===== src/rtl/mem_access_unit.sv =====
// Sequential memory access unit: one request at a time, drives p_ram/v_ram with a registered
// strobe and returns a one-cycle response. Optional one-entry PEEK/FETCH buffer: MEM_ACCESS_PEEK_BUFFER_EN.
module mem_access_unit #(
  parameter int unsigned ADDRESS_WIDTH = 16,
  parameter int unsigned DATA_WIDTH    = 16,
  parameter int unsigned READ_LATENCY  = 1
) (
  input  logic                     clk,
  input  logic                     reset_n,
  input  logic                     req_valid,
  output logic                     req_ready,
  input  logic [2:0]               req_op,
  input  logic [ADDRESS_WIDTH-1:0] pc_address,
  input  logic [ADDRESS_WIDTH-1:0] req_address,
  input  logic [DATA_WIDTH-1:0]    req_data,
  output logic                     resp_valid,
  output logic [DATA_WIDTH-1:0]    resp_data,
  output logic                     resp_error,
  output logic                     p_ram_en,
  output logic                     p_ram_rw,
  output logic [ADDRESS_WIDTH-1:0] p_ram_address,
  output logic [DATA_WIDTH-1:0]    p_ram_wdata,
  input  logic [DATA_WIDTH-1:0]    p_ram_rdata,
  output logic                     v_ram_en,
  output logic                     v_ram_rw,
  output logic [ADDRESS_WIDTH-1:0] v_ram_address,
  output logic [DATA_WIDTH-1:0]    v_ram_wdata,
  input  logic [DATA_WIDTH-1:0]    v_ram_rdata
);

  typedef enum logic [1:0] {StIdle, StAccess, StWait, StResp} state_e;

  localparam logic [2:0] OpFetch  = 3'd0;
  localparam logic [2:0] OpLoad   = 3'd1;
  localparam logic [2:0] OpStore  = 3'd2;
  localparam logic [2:0] OpLoadV  = 3'd3;
  localparam logic [2:0] OpStoreV = 3'd4;
  localparam logic [2:0] OpPeek   = 3'd5;

  localparam logic [2:0] CntInit = 3'(READ_LATENCY - 1);
  localparam logic [ADDRESS_WIDTH-1:0] AddrOne = {{(ADDRESS_WIDTH-1){1'b0}}, 1'b1};

  state_e                   state_q, state_d;
  logic [2:0]               cnt_q, cnt_d;
  logic                     write_q, write_d;
  logic                     sel_v_q, sel_v_d;
  logic                     p_en_q, p_en_d, p_rw_q, p_rw_d;
  logic [ADDRESS_WIDTH-1:0] p_addr_q, p_addr_d;
  logic [DATA_WIDTH-1:0]    p_wdata_q, p_wdata_d;
  logic                     v_en_q, v_en_d, v_rw_q, v_rw_d;
  logic [ADDRESS_WIDTH-1:0] v_addr_q, v_addr_d;
  logic [DATA_WIDTH-1:0]    v_wdata_q, v_wdata_d;
  logic                     resp_valid_q, resp_valid_d;
  logic                     resp_err_q, resp_err_d;
  logic [DATA_WIDTH-1:0]    resp_data_q, resp_data_d;

  // Request decode, only meaningful while idle
  logic                     op_legal, op_write, op_vram, op_pcread, buf_hit;
  logic [ADDRESS_WIDTH-1:0] eff_addr;

  assign op_legal  = (req_op <= OpPeek);
  assign op_write  = (req_op == OpStore) || (req_op == OpStoreV);
  assign op_vram   = (req_op == OpLoadV) || (req_op == OpStoreV);
  assign op_pcread = (req_op == OpFetch) || (req_op == OpPeek);

  always_comb begin
    eff_addr = req_address;
    if (req_op == OpFetch) eff_addr = pc_address;
    else if (req_op == OpPeek) eff_addr = pc_address + AddrOne;
  end

`ifdef MEM_ACCESS_PEEK_BUFFER_EN
  logic                     buf_valid_q, buf_valid_d;
  logic [ADDRESS_WIDTH-1:0] buf_addr_q, buf_addr_d;
  logic [DATA_WIDTH-1:0]    buf_data_q, buf_data_d;
  logic                     fill_q, fill_d;

  assign buf_hit = op_pcread && buf_valid_q && (buf_addr_q == eff_addr);
`else
  assign buf_hit = 1'b0;
`endif

  always_comb begin
    state_d      = state_q;
    cnt_d        = cnt_q;
    write_d      = write_q;
    sel_v_d      = sel_v_q;
    p_en_d       = 1'b0;
    p_rw_d       = p_rw_q;
    p_addr_d     = p_addr_q;
    p_wdata_d    = p_wdata_q;
    v_en_d       = 1'b0;
    v_rw_d       = v_rw_q;
    v_addr_d     = v_addr_q;
    v_wdata_d    = v_wdata_q;
    resp_valid_d = 1'b0;
    resp_err_d   = 1'b0;
    resp_data_d  = '0;
`ifdef MEM_ACCESS_PEEK_BUFFER_EN
    buf_valid_d  = buf_valid_q;
    buf_addr_d   = buf_addr_q;
    buf_data_d   = buf_data_q;
    fill_d       = fill_q;
`endif

    unique case (state_q)
      StIdle: begin
        if (req_valid) begin
          if (!op_legal) begin
            state_d      = StResp;
            resp_valid_d = 1'b1;
            resp_err_d   = 1'b1;
          end else if (buf_hit) begin
            state_d      = StResp;
            resp_valid_d = 1'b1;
`ifdef MEM_ACCESS_PEEK_BUFFER_EN
            resp_data_d  = buf_data_q;
`endif
          end else begin
            state_d = StAccess;
            write_d = op_write;
            sel_v_d = op_vram;
            if (op_vram) begin
              v_en_d    = 1'b1;
              v_rw_d    = op_write;
              v_addr_d  = eff_addr;
              v_wdata_d = req_data;
            end else begin
              p_en_d    = 1'b1;
              p_rw_d    = op_write;
              p_addr_d  = eff_addr;
              p_wdata_d = req_data;
            end
`ifdef MEM_ACCESS_PEEK_BUFFER_EN
            fill_d = op_pcread;
            if (op_write) buf_valid_d = 1'b0;
`endif
          end
        end
      end
      StAccess: begin
        if (write_q) begin
          state_d      = StResp;
          resp_valid_d = 1'b1;
        end else begin
          state_d = StWait;
          cnt_d   = CntInit;
        end
      end
      StWait: begin
        if (cnt_q == 3'd0) begin
          state_d      = StResp;
          resp_valid_d = 1'b1;
          resp_data_d  = sel_v_q ? v_ram_rdata : p_ram_rdata;
`ifdef MEM_ACCESS_PEEK_BUFFER_EN
          if (fill_q) begin
            buf_valid_d = 1'b1;
            buf_addr_d  = p_addr_q;
            buf_data_d  = p_ram_rdata;
          end
`endif
        end else begin
          cnt_d = cnt_q - 3'd1;
        end
      end
      StResp: state_d = StIdle;
      default: state_d = StIdle;
    endcase
  end

  always_ff @(posedge clk or negedge reset_n) begin
    if (!reset_n) begin
      state_q      <= StIdle;
      cnt_q        <= '0;
      write_q      <= 1'b0;
      sel_v_q      <= 1'b0;
      p_en_q       <= 1'b0;
      p_rw_q       <= 1'b0;
      p_addr_q     <= '0;
      p_wdata_q    <= '0;
      v_en_q       <= 1'b0;
      v_rw_q       <= 1'b0;
      v_addr_q     <= '0;
      v_wdata_q    <= '0;
      resp_valid_q <= 1'b0;
      resp_err_q   <= 1'b0;
      resp_data_q  <= '0;
    end else begin
      state_q      <= state_d;
      cnt_q        <= cnt_d;
      write_q      <= write_d;
      sel_v_q      <= sel_v_d;
      p_en_q       <= p_en_d;
      p_rw_q       <= p_rw_d;
      p_addr_q     <= p_addr_d;
      p_wdata_q    <= p_wdata_d;
      v_en_q       <= v_en_d;
      v_rw_q       <= v_rw_d;
      v_addr_q     <= v_addr_d;
      v_wdata_q    <= v_wdata_d;
      resp_valid_q <= resp_valid_d;
      resp_err_q   <= resp_err_d;
      resp_data_q  <= resp_data_d;
    end
  end

`ifdef MEM_ACCESS_PEEK_BUFFER_EN
  always_ff @(posedge clk or negedge reset_n) begin
    if (!reset_n) begin
      buf_valid_q <= 1'b0;
      buf_addr_q  <= '0;
      buf_data_q  <= '0;
      fill_q      <= 1'b0;
    end else begin
      buf_valid_q <= buf_valid_d;
      buf_addr_q  <= buf_addr_d;
      buf_data_q  <= buf_data_d;
      fill_q      <= fill_d;
    end
  end
`endif

  assign req_ready     = (state_q == StIdle);
  assign resp_valid    = resp_valid_q;
  assign resp_error    = resp_err_q;
  assign resp_data     = resp_data_q;
  assign p_ram_en      = p_en_q;
  assign p_ram_rw      = p_rw_q;
  assign p_ram_address = p_addr_q;
  assign p_ram_wdata   = p_wdata_q;
  assign v_ram_en      = v_en_q;
  assign v_ram_rw      = v_rw_q;
  assign v_ram_address = v_addr_q;
  assign v_ram_wdata   = v_wdata_q;

endmodule


===== config.mk =====
export PLATFORM = asap7
export DESIGN_NAME = mem_access_unit
export DESIGN_NICKNAME = d
export VERILOG_FILES = /design/src/rtl/mem_access_unit.sv
export SDC_FILE = /design/constraint.sdc
export NUM_CORES = 1
export LEC_CHECK = 0
export BUFFER_PORTS_ARGS = -buffer_cell BUFx2_ASAP7_75t_R
export CORE_MARGIN = 0.75
export CORE_UTILIZATION = 45
export CORNER = BC
export CTS_BUF_LIST = BUFx4_ASAP7_75t_R BUFx8_ASAP7_75t_R
export DETAILED_ROUTE_END_ITERATION = 12
export PLACE_DENSITY = 0.87
export RECOVER_POWER = 50
export SLEW_MARGIN = 20
export SYNTH_ARGS = -nofsm -noshare
export SYNTH_HDL_FRONTEND = slang
export SYNTH_SLANG_ARGS = --single-unit
export TNS_END_PERCENT = 20

===== constraint.sdc =====
# times in ps, capacitances in fF
create_clock -name clk -period 170 [get_ports clk]
set_input_delay 17 -clock clk [delete_from_list [all_inputs] [get_ports clk]]
set_output_delay 17 -clock clk [all_outputs]
set_load 1 [all_outputs]

==> results of run 1 <==
[Yosys cell counts (3+ instances only)]
library cell | instances | area (sq um)
INVx1 | 102 | 4.46
DFFASRHQNx1 | 93 | 35.3
AO21x1 | 88 | 7.70
AND2x2 | 59 | 5.16
AND3x1 | 45 | 3.94
OA21x2 | 22 | 2.25
BUFx2 | 16 | 1.17
BUFx3 | 15 | 1.31
OR3x1 | 13 | 1.14
NAND2x1 | 9 | 0.787
OR2x2 | 7 | 0.612
NOR2x1 | 6 | 0.525
AND4x1 | 5 | 0.510
AND5x1 | 5 | 0.583
OAI21x1 | 5 | 0.583
AOI21x1 | 4 | 0.467
INVx2 | 3 | 0.175
OA211x2 | 3 | 0.350
OA22x2 | 3 | 0.437
[worst reg2reg max path, delay by kind of cell (launching register included)]
family,cells,stage delay (ps)
flip-flops,1,47
AND/OR/NAND/NOR,2,54
buffers and inverters,4,56
[power by group through the flow]
stage,registers [uW],clock network (uW),logic [uW]
after CTS,1420,489,2020
after detailed placement,1450,0,1900
after global routing,1440,515,2170
final,1420,490,2080
after floorplan,1430,0,1260
after global placement,1440,0,1880
[state kept, by name, summed over array words and instances, names as in the netlist]
| register | cells |
|---|---|
| p_ram_address | 16 |
| v_ram_rw | 1 |
| v_ram_wdata | 16 |
| sel_v_q | 1 |
| resp_error | 1 |
| cnt_q | 3 |
| resp_data | 16 |
| v_ram_address | 16 |
| resp_valid | 1 |
| p_ram_wdata | 16 |
| state_q | 2 |
| write_q | 1 |
| p_ram_rw | 1 |
| p_ram_en | 1 |
| v_ram_en | 1 |
[through the flow]
step	setup slack [ps]	hold slack, ps	utilization (%)	power [uW]	setup TNS, ps
final	0.170	1.88	65.4	3990	0
after global routing	-4.11	0.246	65.4	4120	-39.2
after CTS	0.0749	0.0561	64.5	3930	0
after detailed placement	-0.651	27.9	59.9	3340	-1.26
after global placement	0.519	27.6	59.9	3320	0
after floorplan	-3.74	0.0965	-	2690	-91.7
[placed cells by master (no fill, tap or decap), types with 3 or more instances in the layout]
cell type	count
BUFx3	34
AND3x1	44
TIEHIx1	93
INVx2	3
NOR2x1	6
AND2x2	59
AND5x1	5
AND4x1	4
OR2x2	7
OAI21x1	5
INVx1	101
AO21x1	87
AND4x2	3
OA211x2	3
OA22x2	3
AOI21x1	4
DFFASRHQNx1	93
BUFx4	12
NAND2x1	9
BUFx2	256
OA21x2	22
BUFx6f	19
OR3x1	13
[logic make-up after synthesis]
kind of cell,Yosys count
and+or+nand+nor,158
buffers and inverters,138
DFF,93
xor gates and xnor gates,4
other,1
AOI/OAI and AO/OA,139
[cell type report]
class                   count  share of cell area, %
repair buffers            310                   24.0
well taps                  92                   2.63
flip-flops and latches     93                   34.5
tie cells                  93                   3.98
inverters                 105                   4.57
clock inverters             1                 0.0714
multi-input cells         301                   28.7
clock buffers              14                   1.54
[layer usage]
metal | routed length, um | share of wire (%)
M7 | 0 | 0
M6 | 0 | 0
M5 | 115 | 6.1
M4 | 229 | 12
M3 | 940 | 50
M2 | 604 | 32
[path summary, 6_finish.rpt]
path / slack [ps] / to / start / cells after the start
min in group asynchronous: 12 / resp_data[0] / reset_n / 4
max in group asynchronous: 96 / v_ram_wdata[14] / reset_n / 4
worst min register to register: 46 / cnt_q[1] / cnt_q[2] / 1
worst max-delay path: 0.2 / resp_data[10] / state_q[1] / 6
worst min-delay path: 2 / resp_data[12] / p_ram_rdata[12] / 4
worst max register to register: 0.2 / resp_data[10] / state_q[1] / 6
[repair_timing]
action	CTS	global route
hold endpoints to repair	79	18
gates cloned	3	0
hold buffers	68	14
pin swaps	0	1
setup buffers	0	4
setup endpoints to repair	10	49
resized for setup	11	3
==> results_dict.tcl, run 1 <==
set metrics [dict create \
    dp_cells 905 \
    grt_use_m4_pct 2.81 \
    yosysSeqAreaShare_pct 49.0 \
    synth-adder-area-share_pct 0 \
    synth_compound_area_share_pct 19.3 \
    final_area_sq_um 102 \
    crit_chain "BUFx3, BUFx6f, INVx3, AND4x2, BUFx6f, AND3x1" \
    max_stage_delay_ps 47 \
    status "complete, no violations" \
    cp-end-kind "flop" \
    grt.overflow.total 0 \
    synth_flop_cell "DFFASRHQNx1" \
    drv_cap 0 \
    port_buffers 172 \
    diodes 0 \
    m2_usage_pct 24.5 \
    first_global_vias 6057 \
    clk_latency_ps 49 \
    syn_avg_cell_area_sq_um 0.135 \
    setup_violations 0 \
    numCtsBuffers 9 \
    power_frac_seq_pct 35.6 \
    crit_buf_inv 4 \
    place_area_sq_um 93.6 \
    wl_mm 1.89 \
    leakagePower_uw 0.0530 \
    cp_common_cell "BUFx6f" \
    multiInputGateArea_sq_um 29.3 \
    syn_area_sq_um 71.9 \
    io-pin-count 173 \
    period_share_pct 99.9 \
    async_reset_ff_share_pct 100 \
    coreArea_sq_um 156 \
    synth-seq-cells 93 \
    busiest_layer "M2" \
    dr_total_vias 6360 \
    instances_no_fill 1009 \
    drive_above_1_share_pct 47.8 \
    fillCellCount 780 \
    yosys_warnings 1 \
    hold_viol 0 \
    switching_power_uw 1290 \
    synth_cell_types 37 \
    clockPowerShare_pct 12.3 \
    cts-root-buf "BUFx4" \
    switching_share_pct 32.3 \
    dieHeight_um 14.1 \
    powerDensity_nw_per_um2 39100 \
    worstSetupStartpointType "flop" \
    yosys.area_share.xor_xnor_pct 0.933 \
    drt_iter0_drc 136 \
    area_delta_synth_final_pct 42.1 \
    tightest_slew_ps 165 \
    critical_path.top_delay_family "buffers and inverters" \
    dp_hpwl_mm 1.34 \
    synth_comb_area_leader "simple AND/OR/NAND/NOR gates" \
    nets 999 \
    drc_errors 0 \
    use_m3_pct 23.5 \
    fin_crit_ps 170 \
    critPathSlowestCell "DFFASRHQNx1" \
    maxSlewHeadroom_pct 48.5 \
    die_w_um 14.1 \
    start_util_pct 46.0 \
    cts_sinks 93 \
    yosys.area_share.simple_pct 20.4 \
    clkTransAtPathRegs_ps 19 \
    grt_use_total_pct 11.4 \
    fmax_mhz 5890 \
    rsz0062_at_grt "true" \
    postRouteAntennaNets 0 \
    wl_per_cell_um 1.87 \
    place_congestion 0.616 \
    cts_tree "done" \
    hp-class "input pin to flop" \
    firstDrtPassIters 4 \
    p_int_uw 2700 \
    ir_drop_v 0.00940 \
    cp.required_ps 205 \
    clk_path_buf_depth 2 \
    grt_pass1_wl_mm 2.87 \
    p_comb_share_pct 52.1 \
    seq_area_sq_um 35.3 \
    crit_arrival_ps 205 \
    critPathMaxFanout 5 \
    path_class "flop to flop" \
    grt_max_degree 49 \
    rows 46 \
    htree_levels 3 \
    viasPerCell 6.30 \
    syn_inst 533 \
    finClkSkew_ps 3.52 \
    maxSlewViolCount 0 \
    fp.dieArea_sq_um 200 \
]
(Power assumes the default switching activity.)
==> run 2: changes to the inputs <==
BUFFER_PORTS_ARGS = default   (was -buffer_cell BUFx2_ASAP7_75t_R)
DONT_BUFFER_PORTS = 1   (was default)
PLACE_DENSITY = 0.76   (was 0.87)
==> results_dict.tcl, run 2 (synthesis results as in run 1) <==
set metrics [dict create \
    final_area_sq_um 92.3 \
    clk_path_buf_depth 2 \
    place_congestion 0.609 \
    cts_sinks 93 \
    start_util_pct 46.0 \
    grt_max_degree 65 \
    fp.dieArea_sq_um 200 \
    hp-class "input pin to flop" \
    dp_hpwl_mm 1.21 \
    drc_errors 0 \
    dr_total_vias 5981 \
    wl_mm 1.83 \
    first_global_vias 5750 \
    area_delta_synth_final_pct 28.5 \
    drive_above_1_share_pct 39.6 \
    io-pin-count 173 \
    maxSlewViolCount 0 \
    cts-root-buf "BUFx4" \
    fillCellCount 762 \
    setup_violations 0 \
    tns_ps 0 \
    htree_levels 3 \
    grt_use_total_pct 11.1 \
    nets 879 \
    grt.overflow.total 0 \
    crit_arrival_ps 202 \
    layout_commonest_cell "BUFx2" \
    cts_setup_buffers 0 \
    powerDensity_nw_per_um2 38600 \
    wl_per_cell_um 2.06 \
    hold_viol 0 \
    finClkSkew_ps 3.37 \
    leakagePower_uw 0.0457 \
    worstSetupStartpointType "flop" \
    grt_pass1_wl_mm 2.77 \
    critPathMaxFanout 18 \
    path_class "flop to flop" \
    hold_slack_ps 1.96 \
    numCtsBuffers 9 \
    tightest_slew_ps 210 \
    layout_common_cells "BUFx2, INVx1, DFFASRHQNx1, TIEHIx1, AO21x1" \
    place_area_sq_um 78.4 \
    max_stage_delay_ps 51 \
    drv_cap 0 \
    viasPerCell 6.72 \
    diodes 0 \
    cp.required_ps 205 \
    crit_chain "BUFx3, INVx1, AND4x1, BUFx6f, AND3x1" \
    ir_drop_v 0.00872 \
    dieHeight_um 14.1 \
    status "complete, no violations" \
    fin_crit_ps 167 \
    postRouteAntennaNets 0 \
    drt_iter0_drc 224 \
    coreArea_sq_um 156 \
    die_w_um 14.1 \
    maxSlewHeadroom_pct 34.4 \
    fmax_mhz 5990 \
    rows 46 \
    period_share_pct 98.2 \
    clkTransAtPathRegs_ps 19 \
    cts_tree "done" \
    cp-end-kind "flop" \
    port_buffers 0 \
    clk_latency_ps 49 \
    critPathSlowestCell "DFFASRHQNx1" \
    firstDrtPassIters 4 \
    rsz0062_at_grt "false" \
]
==> run 2: cell types whose count changed in the layout (fill, tap and decap cells not counted) <==
cell,before,now
AND4x2,3,2
BUFx2,256,165
INVx4,0,1
BUFx4f,1,2
AND3x2,1,0
AND4x1,4,5
AND3x1,44,45
BUFx4,12,11
BUFx6f,19,8
BUFx3,34,15
INVx1,101,102
==> run 2: timing repair <==
item	CTS	global route
hold buffers	146	19
hold endpoints to repair	180	12
endpoints found under the setup margin	5	4
cloned	1	0
==> run 2: metal layers <==
metal,vias to the layer above,routed length (um),track usage [%],share of wire (%)
M4,151,279,4.25,15
M3,580,875,22.8,48
M2,3088,546,22.6,30
M1,2152,-,-,-
M6,2,1,0,0.055
M5,8,131,5.01,7.1
M7,-,1,0,0.055
==> run 2: worst paths after layout <==
| path | to | from | cells past startpoint | slack [ps] |
|---|---|---|---|---|
| max | resp_data[14] | state_q[1] | 5 | 3 |
| min | v_ram_address[11] | pc_address[11] | 4 | 2 |
| max reg2reg | resp_data[14] | state_q[1] | 5 | 3 |
| min reg2reg | cnt_q[1] | cnt_q[2] | 1 | 46 |
| max in group asynchronous | v_ram_wdata[9] | reset_n | 5 | 27 |
| min in group asynchronous | v_ram_address[10] | reset_n | 4 | 22 |
==> run 2: stage by stage <==
stage	worst slack, ps	total power [uW]	cells	util [%]
global route	0.184	3680	890	59.1
CTS	2.14	3510	871	58.2
detailed placement	0.515	2860	708	50.2
global placement	3.54	2830	708	50.2
finish	3.10	3560	890	59.1
floorplan	-3.74	2690	625	-
==> run 2: worst max-delay path, delay by kind of cell (launching register included) <==
kind                   cells  cell delay (ps)
DFF                        1               51
buffers and inverters      3               53
and+or+nand+nor            2               47
==> run 2: cell type report <==
class | instances | area [sq um] | share of cell area (%)
repair buffers | 190 | 14.7 | 16.0
well taps | 92 | 2.68 | 2.90
multi-input cells | 301 | 29.3 | 31.7
clock buffers | 13 | 1.47 | 1.59
clock inverters | 3 | 0.233 | 0.253
inverters | 105 | 4.64 | 5.02
flip-flops and latches | 93 | 35.3 | 38.2
tie cells | 93 | 4.07 | 4.40
==> run 2: report_power, final <==
part	internal, uW	switching, uW
clock	217	274
combinational	864	782
sequential	1300	127
total	2380	1180
==> run 3: changes to the inputs <==
REMOVE_ABC_BUFFERS = 1   (was default)
==> results_dict.tcl, run 3 (synthesis results as in run 1) <==
set metrics [dict create \
    fin_crit_ps 168 \
    drc_errors 0 \
    wl_mm 1.87 \
    cp.required_ps 204 \
    dieHeight_um 14.1 \
    finClkSkew_ps 3.11 \
    grt_use_total_pct 11.4 \
    critPathSlowestCell "DFFASRHQNx1" \
    hold_viol 0 \
    crit_arrival_ps 202 \
    rsz0062_at_grt "true" \
    critPathMaxFanout 14 \
    wl_per_cell_um 2.10 \
    cp-end-kind "flop" \
    leakagePower_uw 0.0460 \
    fmax_mhz 5950 \
    layout_common_cells "BUFx2, INVx1, DFFASRHQNx1, TIEHIx1, AO21x1" \
    place_congestion 0.622 \
    grt_pass1_wl_mm 2.84 \
    firstDrtPassIters 4 \
    utilization_pct 59.2 \
    area_delta_synth_final_pct 28.7 \
    status "complete, no violations" \
    hold_slack_ps 1.81 \
    rows 46 \
    tns_ps 0 \
    drive_above_1_share_pct 40.0 \
    fp.dieArea_sq_um 200 \
    clkTransAtPathRegs_ps 20 \
    max_stage_delay_ps 50 \
    viasPerCell 6.73 \
    first_global_vias 5779 \
    cts_sinks 93 \
    nets 880 \
    start_util_pct 46.0 \
    path_class "flop to flop" \
    layout_commonest_cell "BUFx2" \
    maxSlewHeadroom_pct 12.8 \
    coreArea_sq_um 156 \
    dr_total_vias 5989 \
    critical_path.top_delay_family "flip-flops" \
    grt_max_degree 81 \
    clk_path_buf_depth 2 \
    drt_iter0_drc 174 \
    crit_buf_inv 2 \
    cts-root-buf "BUFx4" \
    period_share_pct 98.9 \
    dp_cells 710 \
    postRouteAntennaNets 0 \
    setup_violations 0 \
    powerDensity_nw_per_um2 38500 \
    ir_drop_v 0.00807 \
    drv_cap 0 \
    die_w_um 14.1 \
    maxSlewViolCount 0 \
    io-pin-count 173 \
    grt.overflow.total 0 \
    clk_latency_ps 48 \
    tightest_slew_ps 279 \
    cts_tree "done" \
    diodes 0 \
    crit_chain "AND2x4, NAND2x2, AO21x2, INVx2, BUFx6f, AO21x1" \
    worstSetupStartpointType "flop" \
    numCtsBuffers 9 \
    htree_levels 3 \
    instances_no_fill 890 \
    port_buffers 0 \
    hp-class "input pin to flop" \
    dp_hpwl_mm 1.20 \
]
run 3: final cells by class:
| cell class | count | area, sq um |
|---|---|---|
| Timing Repair Buffer | 191 | 14.9 |
| Fill cell | 726 | 63.8 |
| Multi-Input combinational cell | 301 | 29.3 |
| Clock inverter | 3 | 0.248 |
| Tap cell | 92 | 2.68 |
| Tie cell | 93 | 4.07 |
| Inverter | 105 | 4.65 |
| Sequential cell | 93 | 35.3 |
| Clock buffer | 12 | 1.37 |
run 3: metrics by stage:
stage,total power [uW],setup WS (ps),area [sq um]
after floorplan,2630,-88.9,73.2
after global placement,2830,0.636,78.7
after detailed placement,2850,-3.09,78.7
after CTS,3500,-0.295,91.2
after global routing,3680,-1.82,92.5
final,3560,1.94,92.5
run 3: where the power goes:
part / switching [uW] / internal [uW] / total [uW] / leakage, uW
combinational: 787 / 865 / 1650 / 0.0343
sequential: 131 / 1300 / 1430 / 0.0105
clock: 276 / 204 / 480 / 0.00124
run 3: tightest hold or removal path, cell delays in order:
cell and delay, ps:
AND2x2 11, AO21x1 12, BUFx2 12, AND3x1 11
run 3: worst paths after layout:
check,startpoint,slack [ps],cells after the start,end
min in group asynchronous,reset_n,24,5,v_ram_wdata[12]
worst max register to register,state_q[0],2,6,v_ram_wdata[9]
worst min register to register,cnt_q[0],44,1,cnt_q[0]
max in group asynchronous,reset_n,39,5,v_ram_wdata[9]
worst max-delay path,state_q[0],2,6,v_ram_wdata[9]
worst min-delay path,p_ram_rdata[2],2,4,resp_data[2]
run 3: layer usage:
layer / global-route usage (%) / vias to the layer above / wire length, um
M6: 0 / 0 / 0
M2: 22.8 / 3122 / 539
M3: 23.9 / 578 / 919
M4: 3.94 / 135 / 270
M1: - / 2154 / -
M5: 5.24 / 0 / 137
M7: 0 / - / 0
run 3: repair_timing:
item,4_1_cts,5_1_grt
pin swaps,0,1
setup buffers,0,2
endpoints found under the hold margin,180,13
hold buffers,146,17
setup endpoints to repair,24,41
